## config.mk

```make
export PLATFORM = ihp-sg13g2
export DESIGN_NAME = hazard_ctrl
export DESIGN_NICKNAME = d
export VERILOG_FILES = /design/src/rtl/mips_pkg.sv /design/src/rtl/decode.sv /design/src/rtl/hazard_ctrl.sv
export SDC_FILE = /design/constraint.sdc
export NUM_CORES = 1
export LEC_CHECK = 0
export ABC_AREA = 1
export BUFFER_PORTS_ARGS = -buffer_cell sg13g2_buf_4
export CAP_MARGIN = 20
export CORE_MARGIN = 22
export CORE_UTILIZATION = 30
export DETAILED_ROUTE_END_ITERATION = 8
export MAX_ROUTING_LAYER = Metal4
export PLACE_DENSITY_LB_ADDON = 0.12
export REMOVE_ABC_BUFFERS = 1
export SYNTH_ARGS = -nofsm -noshare
export SYNTH_HDL_FRONTEND = slang
export SYNTH_SLANG_ARGS = --single-unit
```

## constraint.sdc

```tcl
create_clock -name clk -period 3.25 [get_ports clk]
set_input_delay 0.325 -clock clk [delete_from_list [all_inputs] [get_ports clk]]
set_output_delay 0.325 -clock clk [all_outputs]
set_load 0.005 [all_outputs]
```

## src/rtl/mips_pkg.sv

```systemverilog
// Shared encodings for the 5-stage MIPS hazard unit: opcodes, Tuse/Tnew
// codes, forward-select enums and small comparator helpers.
package mips_pkg;

   typedef logic [4:0] reg_t;
   typedef logic [1:0] tuse_t;
   typedef logic [1:0] tnew_t;

   // Tuse of 3 means the operand is never read, so it can never stall
   localparam tuse_t TUSE_NONE = 2'd3;

   localparam logic [5:0] OP_RTYPE = 6'h00;
   localparam logic [5:0] OP_JAL   = 6'h03;
   localparam logic [5:0] OP_BEQ   = 6'h04;
   localparam logic [5:0] OP_ADDI  = 6'h08;
   localparam logic [5:0] OP_ADDIU = 6'h09;
   localparam logic [5:0] OP_ORI   = 6'h0d;
   localparam logic [5:0] OP_LUI   = 6'h0f;
   localparam logic [5:0] OP_LW    = 6'h23;
   localparam logic [5:0] OP_SW    = 6'h2b;

   localparam logic [5:0] F_JR     = 6'h08;
   localparam logic [5:0] F_ADDU   = 6'h21;
   localparam logic [5:0] F_SUBU   = 6'h23;
   localparam logic [5:0] F_SLT    = 6'h2a;

   // ID-stage operand source
   typedef enum logic [1:0] {FWD_D_RF = 2'd0, FWD_D_EX = 2'd1, FWD_D_MEM = 2'd2} fwd_d_e;
   // EX-stage operand source
   typedef enum logic [1:0] {FWD_E_LATCH = 2'd0, FWD_E_MEM = 2'd1, FWD_E_WB = 2'd2} fwd_e_e;
   // MEM store-data source
   typedef enum logic {FWD_M_LATCH = 1'b0, FWD_M_WB = 1'b1} fwd_m_e;

   // A register match that $0 can never satisfy
   function automatic logic reg_hit(reg_t r, reg_t a3);
      return (r != 5'd0) && (r == a3);
   endfunction

   // Tnew counts down one per stage and parks at 0
   function automatic tnew_t tnew_dec(tnew_t t);
      return (t == 2'd0) ? 2'd0 : t - 2'd1;
   endfunction

endpackage

```

## src/rtl/decode.sv

```systemverilog
// Instruction classifier: source/destination registers plus Tuse/Tnew.
module decode
   import mips_pkg::*;
(
   input  logic [31:0] instr_i,
   output reg_t        a1_o,
   output reg_t        a2_o,
   output reg_t        a3_o,
   output tuse_t       tuse_rs_o,
   output tuse_t       tuse_rt_o,
   output tnew_t       tnew_o
);

   logic [5:0] op;
   logic [5:0] funct;
   reg_t       rd;
   logic       unused_shamt;

   assign op    = instr_i[31:26];
   assign funct = instr_i[5:0];
   assign rd    = instr_i[15:11];
   assign a1_o  = instr_i[25:21];
   assign a2_o  = instr_i[20:16];
   assign unused_shamt = ^instr_i[10:6];

   // Per-opcode destination and operand timing; unknown opcodes write nothing
   always_comb begin
      a3_o      = 5'd0;
      tuse_rs_o = TUSE_NONE;
      tuse_rt_o = TUSE_NONE;
      tnew_o    = 2'd0;
      case (op)
         OP_RTYPE: begin
            case (funct)
               F_ADDU, F_SUBU, F_SLT: begin
                  a3_o      = rd;
                  tuse_rs_o = 2'd1;
                  tuse_rt_o = 2'd1;
                  tnew_o    = 2'd1;
               end
               F_JR:    tuse_rs_o = 2'd0;
               default: ;
            endcase
         end
         OP_ORI, OP_ADDI, OP_ADDIU: begin
            a3_o      = a2_o;
            tuse_rs_o = 2'd1;
            tnew_o    = 2'd1;
         end
         OP_LUI: begin
            a3_o   = a2_o;
            tnew_o = 2'd1;
         end
         OP_LW: begin
            a3_o      = a2_o;
            tuse_rs_o = 2'd1;
            tnew_o    = 2'd2;
         end
         OP_SW: begin
            tuse_rs_o = 2'd1;
            tuse_rt_o = 2'd2;
         end
         OP_BEQ: begin
            tuse_rs_o = 2'd0;
            tuse_rt_o = 2'd0;
         end
         OP_JAL: begin
            a3_o   = 5'd31;
            tnew_o = 2'd0;
         end
         default: ;
      endcase
   end

endmodule

```

## src/rtl/hazard_ctrl.sv

```systemverilog
// Stall and forwarding control for a classic 5-stage MIPS pipeline using
// Tuse/Tnew scheduling. Shadow registers mirror the EX/MEM/WB occupants.
module hazard_ctrl
   import mips_pkg::*;
(
   input  logic        clk,
   input  logic        rst_n,
   input  logic [31:0] instr_id,
   output logic        stall,
   output logic [1:0]  fwd_rs_d,
   output logic [1:0]  fwd_rt_d,
   output logic [1:0]  fwd_rs_e,
   output logic [1:0]  fwd_rt_e,
   output logic        fwd_rt_m
);

   reg_t  id_rs, id_rt, id_a3;
   tuse_t tuse_rs, tuse_rt;
   tnew_t id_tnew;

   reg_t  rs_e_q, rt_e_q, a3_e_q, rt_m_q, a3_m_q, a3_w_q;
   tnew_t tnew_e_q, tnew_m_q;
   reg_t  rs_e_d, rt_e_d, a3_e_d, rt_m_d, a3_m_d, a3_w_d;
   tnew_t tnew_e_d, tnew_m_d;

   logic  stall_rs, stall_rt;

   decode u_decode (
      .instr_i   (instr_id),
      .a1_o      (id_rs),
      .a2_o      (id_rt),
      .a3_o      (id_a3),
      .tuse_rs_o (tuse_rs),
      .tuse_rt_o (tuse_rt),
      .tnew_o    (id_tnew)
   );

   // Stall when a producer in EX or MEM cannot deliver before the consumer needs it
   always_comb begin
      stall_rs = (reg_hit(id_rs, a3_e_q) && (tuse_rs < tnew_e_q)) ||
                 (reg_hit(id_rs, a3_m_q) && (tuse_rs < tnew_m_q));
      stall_rt = (reg_hit(id_rt, a3_e_q) && (tuse_rt < tnew_e_q)) ||
                 (reg_hit(id_rt, a3_m_q) && (tuse_rt < tnew_m_q));
      stall    = stall_rs || stall_rt;
   end

   // Forward selects: ID prefers EX over MEM (WB handled by regfile bypass),
   // EX prefers MEM over WB, MEM store data only from WB
   always_comb begin
      fwd_rs_d = FWD_D_RF;
      fwd_rt_d = FWD_D_RF;
      fwd_rs_e = FWD_E_LATCH;
      fwd_rt_e = FWD_E_LATCH;
      fwd_rt_m = FWD_M_LATCH;
      if (reg_hit(id_rs, a3_e_q) && tnew_e_q == 2'd0)      fwd_rs_d = FWD_D_EX;
      else if (reg_hit(id_rs, a3_m_q) && tnew_m_q == 2'd0) fwd_rs_d = FWD_D_MEM;
      if (reg_hit(id_rt, a3_e_q) && tnew_e_q == 2'd0)      fwd_rt_d = FWD_D_EX;
      else if (reg_hit(id_rt, a3_m_q) && tnew_m_q == 2'd0) fwd_rt_d = FWD_D_MEM;
      if (reg_hit(rs_e_q, a3_m_q) && tnew_m_q == 2'd0)     fwd_rs_e = FWD_E_MEM;
      else if (reg_hit(rs_e_q, a3_w_q))                    fwd_rs_e = FWD_E_WB;
      if (reg_hit(rt_e_q, a3_m_q) && tnew_m_q == 2'd0)     fwd_rt_e = FWD_E_MEM;
      else if (reg_hit(rt_e_q, a3_w_q))                    fwd_rt_e = FWD_E_WB;
      if (reg_hit(rt_m_q, a3_w_q))                         fwd_rt_m = FWD_M_WB;
   end

   // Advance the shadow pipe; a stall drops a bubble into EX
   always_comb begin
      rs_e_d   = stall ? 5'd0 : id_rs;
      rt_e_d   = stall ? 5'd0 : id_rt;
      a3_e_d   = stall ? 5'd0 : id_a3;
      tnew_e_d = stall ? 2'd0 : id_tnew;
      rt_m_d   = rt_e_q;
      a3_m_d   = a3_e_q;
      tnew_m_d = tnew_dec(tnew_e_q);
      a3_w_d   = a3_m_q;
   end

   // Shadow registers, cleared immediately by reset
   always_ff @(posedge clk or negedge rst_n) begin
      if (!rst_n) begin
         rs_e_q   <= 5'd0;
         rt_e_q   <= 5'd0;
         a3_e_q   <= 5'd0;
         tnew_e_q <= 2'd0;
         rt_m_q   <= 5'd0;
         a3_m_q   <= 5'd0;
         tnew_m_q <= 2'd0;
         a3_w_q   <= 5'd0;
      end else begin
         rs_e_q   <= rs_e_d;
         rt_e_q   <= rt_e_d;
         a3_e_q   <= a3_e_d;
         tnew_e_q <= tnew_e_d;
         rt_m_q   <= rt_m_d;
         a3_m_q   <= a3_m_d;
         tnew_m_q <= tnew_m_d;
         a3_w_q   <= a3_w_d;
      end
   end

endmodule
```

# == After elaboration in Yosys (flattened, before gate mapping) ==
# Cells that the tools add are included.
# op_classes
eq_ne,21
n_shift,0
muxes,22
bitwise,0
div,0
n_mul,0
add_sub_neg,1
n_lt_le_gt_ge,4
reduce_logical,34
# ops
operator,n
equality test 5 bit,9
equality test 6 x 4 -> 1 bit (second input constant),5
equality test 6 bit (second input constant),5
nonzero test 5 bit,5
two-way mux 2 bit,11
two-way mux 5 bit,4
logical AND 1 bit,19
one-hot mux 2 bit (3 select lines),3
one-hot mux 5 bit (3 select lines),1
OR reduction 5 bit,2
less-than comparator 2 bit,4
equality test 6 x 2 -> 1 bit (second input constant),1
equality test 6 x 3 -> 1 bit (second input constant),1
logical NOT 6 bit,1
logical NOT 2 bit,2
one-hot mux 2 bit (2 select lines),1
OR reduction 4 bit,1
logical OR 1 bit,3
OR reduction 3 bit,1
two-way mux 1 bit,2
subtractor 2 x 1 -> 2 bit (second input constant),1
# word_totals
elab_cells,90
ram_bits,0
mem_bits_ro,0
latchBits,0
n_memories,0
output_inout_bits,10
register_bits,34

# == Depth between registers and ports, before layout ==
# Gate-level depths: netlist of the first run.
# depth
depth_word,9
ltp_mapped,14
mapped_depth_nobuf,12

# == By module ==
# Synthesis of the first run repeated with hierarchy kept, for this count alone.
# hier_totals
hier_cells,273
area_unflattened_um2,3987.9
# by_module_without_submodules
mod,seq_area_each_um2,n_inst,cells_each,area_each_um2
hazard_ctrl,1665.6,1,207,3431.0
decode,0.0,1,66,557.0

# == Least setup slack after synthesis of the first run ==
# No wires, ideal clock.
# synth_path
path_type,input-to-output
from,input instr_id[31]
to,output stall
t_arrival_ns,1.089
required_ns,2.925
path_stages,12
setup_slack_ns,1.836
n_path_buf,2
path_cell_list,nor2_2 -> nand2_2 -> nor2b_2 -> nand2_2 -> nand2_1 -> nor2_1 -> nor2_2 -> nand2_1 -> nand2_1 -> nand3_1 -> buf_8 -> buf_16
# synth_via
elab_chain_len,7
# synth_rtl
item,line_no,text
"start, declared",hazard_ctrl.sv:8,"input logic [31:0] instr_id,"
equality test 6 bit / equality test 6 x 4 -> 1 bit (equally long branches),decode.sv:32,case (op)
OR reduction 5 bit (no line),-,
one-hot mux 2 bit (3 select lines),decode.sv:32,
"less-than comparator 2 bit, on equally long branches","hazard_ctrl.sv:40, hazard_ctrl.sv:41",
"logical AND 1 bit, on equally long branches","hazard_ctrl.sv:40, hazard_ctrl.sv:41",
logical OR 1 bit,hazard_ctrl.sv:40,"stall_rs = (reg_hit(id_rs, a3_e_q) && (tuse_rs < tnew_e_q)) ||"
logical OR 1 bit *,hazard_ctrl.sv:44,stall = stall_rs || stall_rt;
"end, declared",hazard_ctrl.sv:9,"output logic stall,"
# Every way passes the cells marked *; elsewhere a longest branch is shown, timed or not.

# == Final worst setup path of the first run ==
# layout_path
from,register a3_m_q[3]
to,output stall
# layout_via
elab_chain_len,5
# layout_rtl
item,line_no,text
"start, declared",hazard_ctrl.sv:21,"reg_t rs_e_q, rt_e_q, a3_e_q, rt_m_q, a3_m_q, a3_w_q;"
"start signal, assigned",hazard_ctrl.sv:95,a3_m_q <= a3_m_d;
equality test 5 bit,mips_pkg.sv:36,return (r != 5'd0) && (r == a3);
logical AND 1 bit,mips_pkg.sv:36,
"logical AND 1 bit, on equally long branches","hazard_ctrl.sv:41, hazard_ctrl.sv:43",
"logical OR 1 bit, on equally long branches","hazard_ctrl.sv:40, hazard_ctrl.sv:42",
logical OR 1 bit *,hazard_ctrl.sv:44,
# Marks and branches as above.

==> results_dict.tcl, run 1 <==
set metrics [dict create \
    status "finished clean" \
    initial_utilization 0.308 \
    cp_common_cell "nand2_1" \
    die_x_um 156 \
    wl_metal2_um 4360 \
    yosysSeqAreaShare 0.439 \
    worstHoldStart "a3_e_q[2]" \
    rsz0062_at_grt "no" \
    die_area_sq_um 24500 \
    vias 1686 \
    routed_wl_um 7420 \
    finalSetupTns_ns 0 \
    netSwitchingPower_uw 150 \
    whs_path_depth 0 \
    area.sequential_sq_um 1670 \
    setup.worst_path.class "flip-flop to primary output" \
    hold_end "a3_m_q[2]" \
    p_clk_frac 0.237 \
    io_buffers 38 \
    wire_per_inst_um 23.9 \
    max_freq_mhz 559 \
    leakage_uw 0.504 \
    mostFrequentLayoutCells "buf_4, nand2_1, dfrbpq_1" \
    drv_fanout 0 \
    highest_layer "Metal4" \
    ys_types 25 \
    hold_viol 0 \
    slowest_stage "nand3_1" \
    gp_congestion 0.592 \
    cts.sinks 34 \
    syn_area_sq_um 3790 \
    mostFrequentLayoutCell "buf_4" \
    hpwl_um 6050 \
    n_tap_cell 0 \
    nets 340 \
    start_kind "flip-flop" \
    area_delta_synth_final_pct 18.4 \
    clock_latency_ns 0.22 \
    reg2reg_setup_slack_ns 1.71 \
    setup-violations-final 0 \
    htreeDepth 3 \
    p_per_area_nw_per_um2 196 \
    die_h_um 156 \
    final.period_utilization 0.551 \
    reg2reg_to "rt_e_q[4]" \
    clk_path_buf_depth 2 \
    drt_iter0_drc 53 \
    firstDrtPassIters 4 \
    routed_via_density 5.44 \
    gr-total-overflow 0 \
    drv_cap 0 \
    cts_hold_buf 0 \
    grt_pass1_vias 1800 \
    hold_class "flip-flop to flip-flop" \
    rr_worst_depth 11 \
    slew-limit-headroom 0.839 \
    finalWorstPathRequiredPeriod_ns 1.79 \
    swShare 0.171 \
    worstPathRequired_ns 2.92 \
    synth_area_leader_cell "dfrbpq_1" \
    ctsResizeCount 0 \
    synth_warnings 1 \
    max_slew.worst_pin.slew_ns 0.404 \
    fin_skew_ns 0.00365 \
    pin_count 44 \
    wl_metal4_um 54 \
    synth_top_area_share 0.439 \
    tritoncts "built" \
    drc 0 \
    rows 29 \
    clk_transition_reported_paths_ns 0.04 \
    num_antenna_cells 0 \
    ys_ff_latch 34 \
    dp_slack_ns 1.42 \
    syn_inst 252 \
    multi_input_area_sq_um 1950 \
    core_sq_um 12300 \
    r2r_start "a3_m_q[3]" \
    postCtsSetupBuffers 0 \
    cp.arrival_ns 1.47 \
    clock-root-buffer "buf_4" \
    antenna_found_initial 0 \
    p_seq_frac 0.667 \
    gr-usage-all-layers 0.0601 \
    pwr-share-comb 0.097 \
    p_int_uw 730 \
    grt_pass1_wl_um 11500 \
    final_antenna_net_count 0 \
    cts_buffers 9 \
    peakVddDrop_uv 4700 \
    layout_setup_ws_ns 1.46 \
    dr_wl_metal3_um 3010 \
    slowest_delay_ns 0.33 \
    cp_cell_sequence "inv_1 -> nor2_1 -> nor3_1 -> nand2_1 -> nand2_1 -> nand2_1 -> nand2_1 -> nand2_1 -> nand3_1 -> buf_4" \
    hold_ws_ns 0.240 \
    critPathMaxFanout 8 \
    grt_max_degree 9 \
    synth_area_per_cell_sq_um 15.1 \
    drive_gt1_frac 0.216 \
    synth.area.top_cells "dfrbpq_1, xnor2_1, nand2_1, xor2_1, nor2_1" \
    nFillCells 832 \
    end_kind "primary output" \
    drv_slew 0 \
]
[cell families (layout without fill, tap and decap cells)]
family,after synthesis,in the layout,share of synthesized area
compound gates,13,13,0.0330
xor+xnor,37,37,0.142
buf+inv,21,79,0.0459
flops,34,34,0.439
simple gates,147,147,0.341
[metrics by stage]
step                      area (sq um)  total power [uW]  std cells  utilization
after global routing              4490               913        310        0.365
after CTS                         4490               889        310        0.365
after global placement            4330               679        295        0.351
after floorplan                   3720               634        250            -
final                             4490               881        310        0.365
after detailed placement          4330               680        295        0.351
[registers in the layout, indices dropped and copies added, names as in the netlist]
register	count
rs_e_q	5
tnew_e_q	2
a3_m_q	5
rt_e_q	5
rt_m_q	5
a3_e_q	5
a3_w_q	5
tnew_m_q	2
[worst max-delay path by stage]
stage / slack, ns / start / cells past startpoint / end
global placement: 1.40 / instr_id[31] / 12 / stall
CTS: 1.39 / a3_m_q[3] / 10 / stall
detailed placement: 1.42 / instr_id[31] / 12 / stall
finish: 1.46 / a3_m_q[3] / 10 / stall
global route: 1.21 / a3_m_q[3] / 10 / stall
floorplan: 1.61 / instr_id[31] / 10 / stall
[synthesized netlist by cell type, drive strengths merged]
cell type  number
nand2          47
dfrbpq         34
nor2           31
xnor2          22
nor2b          20
inv            19
nand3          18
xor2           15
nor3            9
nand2b          8
a21oi           7
nor4            6
nand4           4
o21ai           3
a22oi           2
buf             2
nand3b          2
a21o            1
and2            1
or4             1
[worst max-delay path: cells and delay by family, from the launching register on]
kind / cells / cell delay, ns
simple gates: 8 / 0.71
buf+inv: 2 / 0.27
flops: 1 / 0.26
[layer usage]
metal,vias up,track usage
Metal3,7,0.0653
Metal1,958,-
Metal4,0,0
Metal5,-,-
Metal2,721,0.114
[power by group through the flow]
stage | sequential [uW] | combinational [uW] | clock [uW]
after detailed placement | 594 | 85.8 | 0
final | 587 | 85.1 | 208
after CTS | 588 | 86.2 | 215
after floorplan | 590 | 43.6 | 0
after global placement | 594 | 84.8 | 0
after global routing | 588 | 93.9 | 231
[layout make-up]
cell class | count | share of cell area
Multi-Input combinational cell | 197 | 0.435
Clock inverter | 6 | 0.00727
Inverter | 19 | 0.0234
Sequential cell | 34 | 0.371
Clock buffer | 9 | 0.0291
Timing Repair Buffer | 45 | 0.134
(Power assumes the default switching activity.)
==> run 2, diff against run 1 <==
- ABC_AREA: 1 -> 0
- clock period: 3.25 -> 1.8 ns (I/O delays scaled with it)
==> run 2 against run 1 <==
Effect of this change:
- clock skew grew 0.0013 ns
- via count grew 4.8%
- first-iteration DRC count grew 30%
- sequential cell count is the same
- total power grew 80%
- design area grew 1.3%
- synthesized cell count shrank 13%
- hold slack lost 0.11 ns
- count of clock-buffer cells in the layout is the same
- critical endpoint unchanged
==> results_dict.tcl, run 2 <==
set metrics [dict create \
    hold_viol 0 \
    syn_inst 220 \
    gr-usage-all-layers 0.0649 \
    p_per_area_nw_per_um2 349 \
    cp.arrival_ns 1.40 \
    nFillCells 809 \
    synth_top_area_share 0.438 \
    mostFrequentLayoutCell "buf_4" \
    drv_cap 0 \
    wire_per_inst_um 28.1 \
    clock-root-buffer "buf_4" \
    synth-compound-area-share 0.0768 \
    hpwl_um 6480 \
    reg2reg_to "rt_e_q[3]" \
    grt_max_degree 9 \
    synthXorXnorAreaFrac 0.168 \
    muxShareOfSynthArea 0 \
    finalWorstPathRequiredPeriod_ns 1.58 \
    grt_pass1_vias 1880 \
    synth_most_common_cell "dfrbpq_1" \
    peakVddDrop_uv 2400 \
    critPathMaxFanout 5 \
    max_slew.worst_pin.slew_ns 0.369 \
    drv_fanout 0 \
    drv_slew 0 \
    leakage_uw 0.504 \
    yosysSeqAreaShare 0.438 \
    die_area_sq_um 24500 \
    final_antenna_net_count 0 \
    synth_warnings 1 \
    syn_area_sq_um 3800 \
    synth_area_per_cell_sq_um 17.3 \
    start_kind "flip-flop" \
    synth.area.top_cells "dfrbpq_1, xor2_1, xnor2_1, and4_1, a21oi_1" \
    multi_input_area_sq_um 2030 \
    cts_hold_buf 0 \
    pin_count 44 \
    drive_gt1_frac 0.187 \
    gr-total-overflow 0 \
    die_x_um 157 \
    clk_path_buf_depth 2 \
    end_kind "primary output" \
    vias 1767 \
    rr_worst_depth 8 \
    mostFrequentLayoutCells "buf_4, dfrbpq_1, xor2_1" \
    worstHoldStart "instr_id[25]" \
    setup-violations-final 0 \
    tritoncts "built" \
    num_antenna_cells 0 \
    clk_transition_reported_paths_ns 0.04 \
    cts.sinks 34 \
    core_sq_um 12300 \
    rows 29 \
    synth_comb_area_leader "simple AND/OR/NAND/NOR gates" \
    initial_utilization 0.309 \
    hold_class "primary input to flip-flop" \
    r2r_start "a3_m_q[3]" \
    area_delta_synth_final_pct 19.6 \
    final.period_utilization 0.879 \
    ctsResizeCount 0 \
    routed_via_density 6.24 \
    gp_congestion 0.620 \
    drt_iter0_drc 69 \
    clock_latency_ns 0.22 \
    grt_pass1_wl_um 12400 \
    nets 313 \
    firstDrtPassIters 4 \
    worstPathRequired_ns 1.62 \
    finalSetupTns_ns 0 \
    fin_util 0.369 \
    routed_wl_um 7960 \
    setup.worst_path.class "flip-flop to primary output" \
    synthSimpleGateAreaFrac 0.289 \
    ys_types 28 \
    cts_buffers 9 \
    reg2reg_setup_slack_ns 0.29 \
    n_tap_cell 0 \
    ys_top_cells_by_count "dfrbpq_1, xor2_1, xnor2_1" \
    synth_area_leader_cell "dfrbpq_1" \
    max_freq_mhz 632 \
    ys.flop_type "dfrbpq_1" \
    postCtsSetupBuffers 0 \
    rsz0062_at_grt "no" \
    area.sequential_sq_um 1670 \
    status "finished clean" \
    slew-limit-headroom 0.853 \
    whs_path_depth 2 \
    ys_ff_latch 34 \
    drc 0 \
    die_h_um 157 \
    io_buffers 38 \
    htreeDepth 3 \
    antenna_found_initial 0 \
    fin_skew_ns 0.00492 \
    hold_end "rs_e_q[4]" \
]
run 2: changes by cell type after synthesis, sizes merged, moves of 5 or more:
cell,change
inv,-14
nand2,-40
xor2,+10
nand2b,-6
o21ai,+5
nor2,-20
nand3,-7
and3,+9
a21oi,+8
nor4,+8
nor2b,-12
and4,+13
run 2: worst max-delay path by stage:
stage	startpoint	to	slack, ns	depth (start not counted)
after floorplan	a3_m_q[3]	tnew_e_q[1]	0.47	6
after global placement	instr_id[27]	rt_e_q[4]	0.29	9
after detailed placement	instr_id[26]	rt_e_q[3]	0.28	10
after CTS	a3_m_q[3]	stall	0.18	7
after global routing	a3_m_q[3]	stall	0.07	7
final	a3_m_q[3]	stall	0.22	7
run 2: metal layers:
metal,GRT usage,vias up,wire (um)
Metal1,-,955,-
Metal2,0.120,791,4470
Metal3,0.0725,21,3410
Metal4,0,0,81
Metal5,-,-,0
run 2: cell families after synthesis:
group	count (synthesis)
flip-flops	34
AND/OR/NAND/NOR	103
XOR/XNOR	44
AO/OA/AOI/OAI	29
buffers and inverters	10
run 2: where the power goes:
part	switching [uW]	total, uW	internal, uW
sequential	21.2	1060	1040
combinational	69.4	155	85.2
clock	180	373	193
total	270	1590	1320
run 2: worst max-delay path: stages (launching register included):
cell      delay [ns]
dfrbpq_1        0.26
xor2_1          0.13
nor3_1          0.20
and2_1          0.14
a221oi_1        0.08
nand3b_1        0.16
nand3_1         0.10
buf_4           0.11
run 2: layout make-up:
cell class | count | area share
sequential | 34 | 0.366
clock inverter | 6 | 0.00718
clock buffer | 9 | 0.0287
inverter | 5 | 0.00598
multi-input combinational | 176 | 0.446
timing repair buffer | 53 | 0.146
run 2: through the flow:
step                      cells  hold slack [ns]  area [sq um]  setup slack (ns)  total power, uW
final                       283            0.130          4550             0.218             1590
after global routing        283            0.112          4550            0.0709             1650
after CTS                   283            0.116          4550             0.179             1600
after detailed placement    268            0.245          4390             0.280             1230
after global placement      268            0.249          4390             0.295             1230
after floorplan             215            0.220          3720             0.471             1140
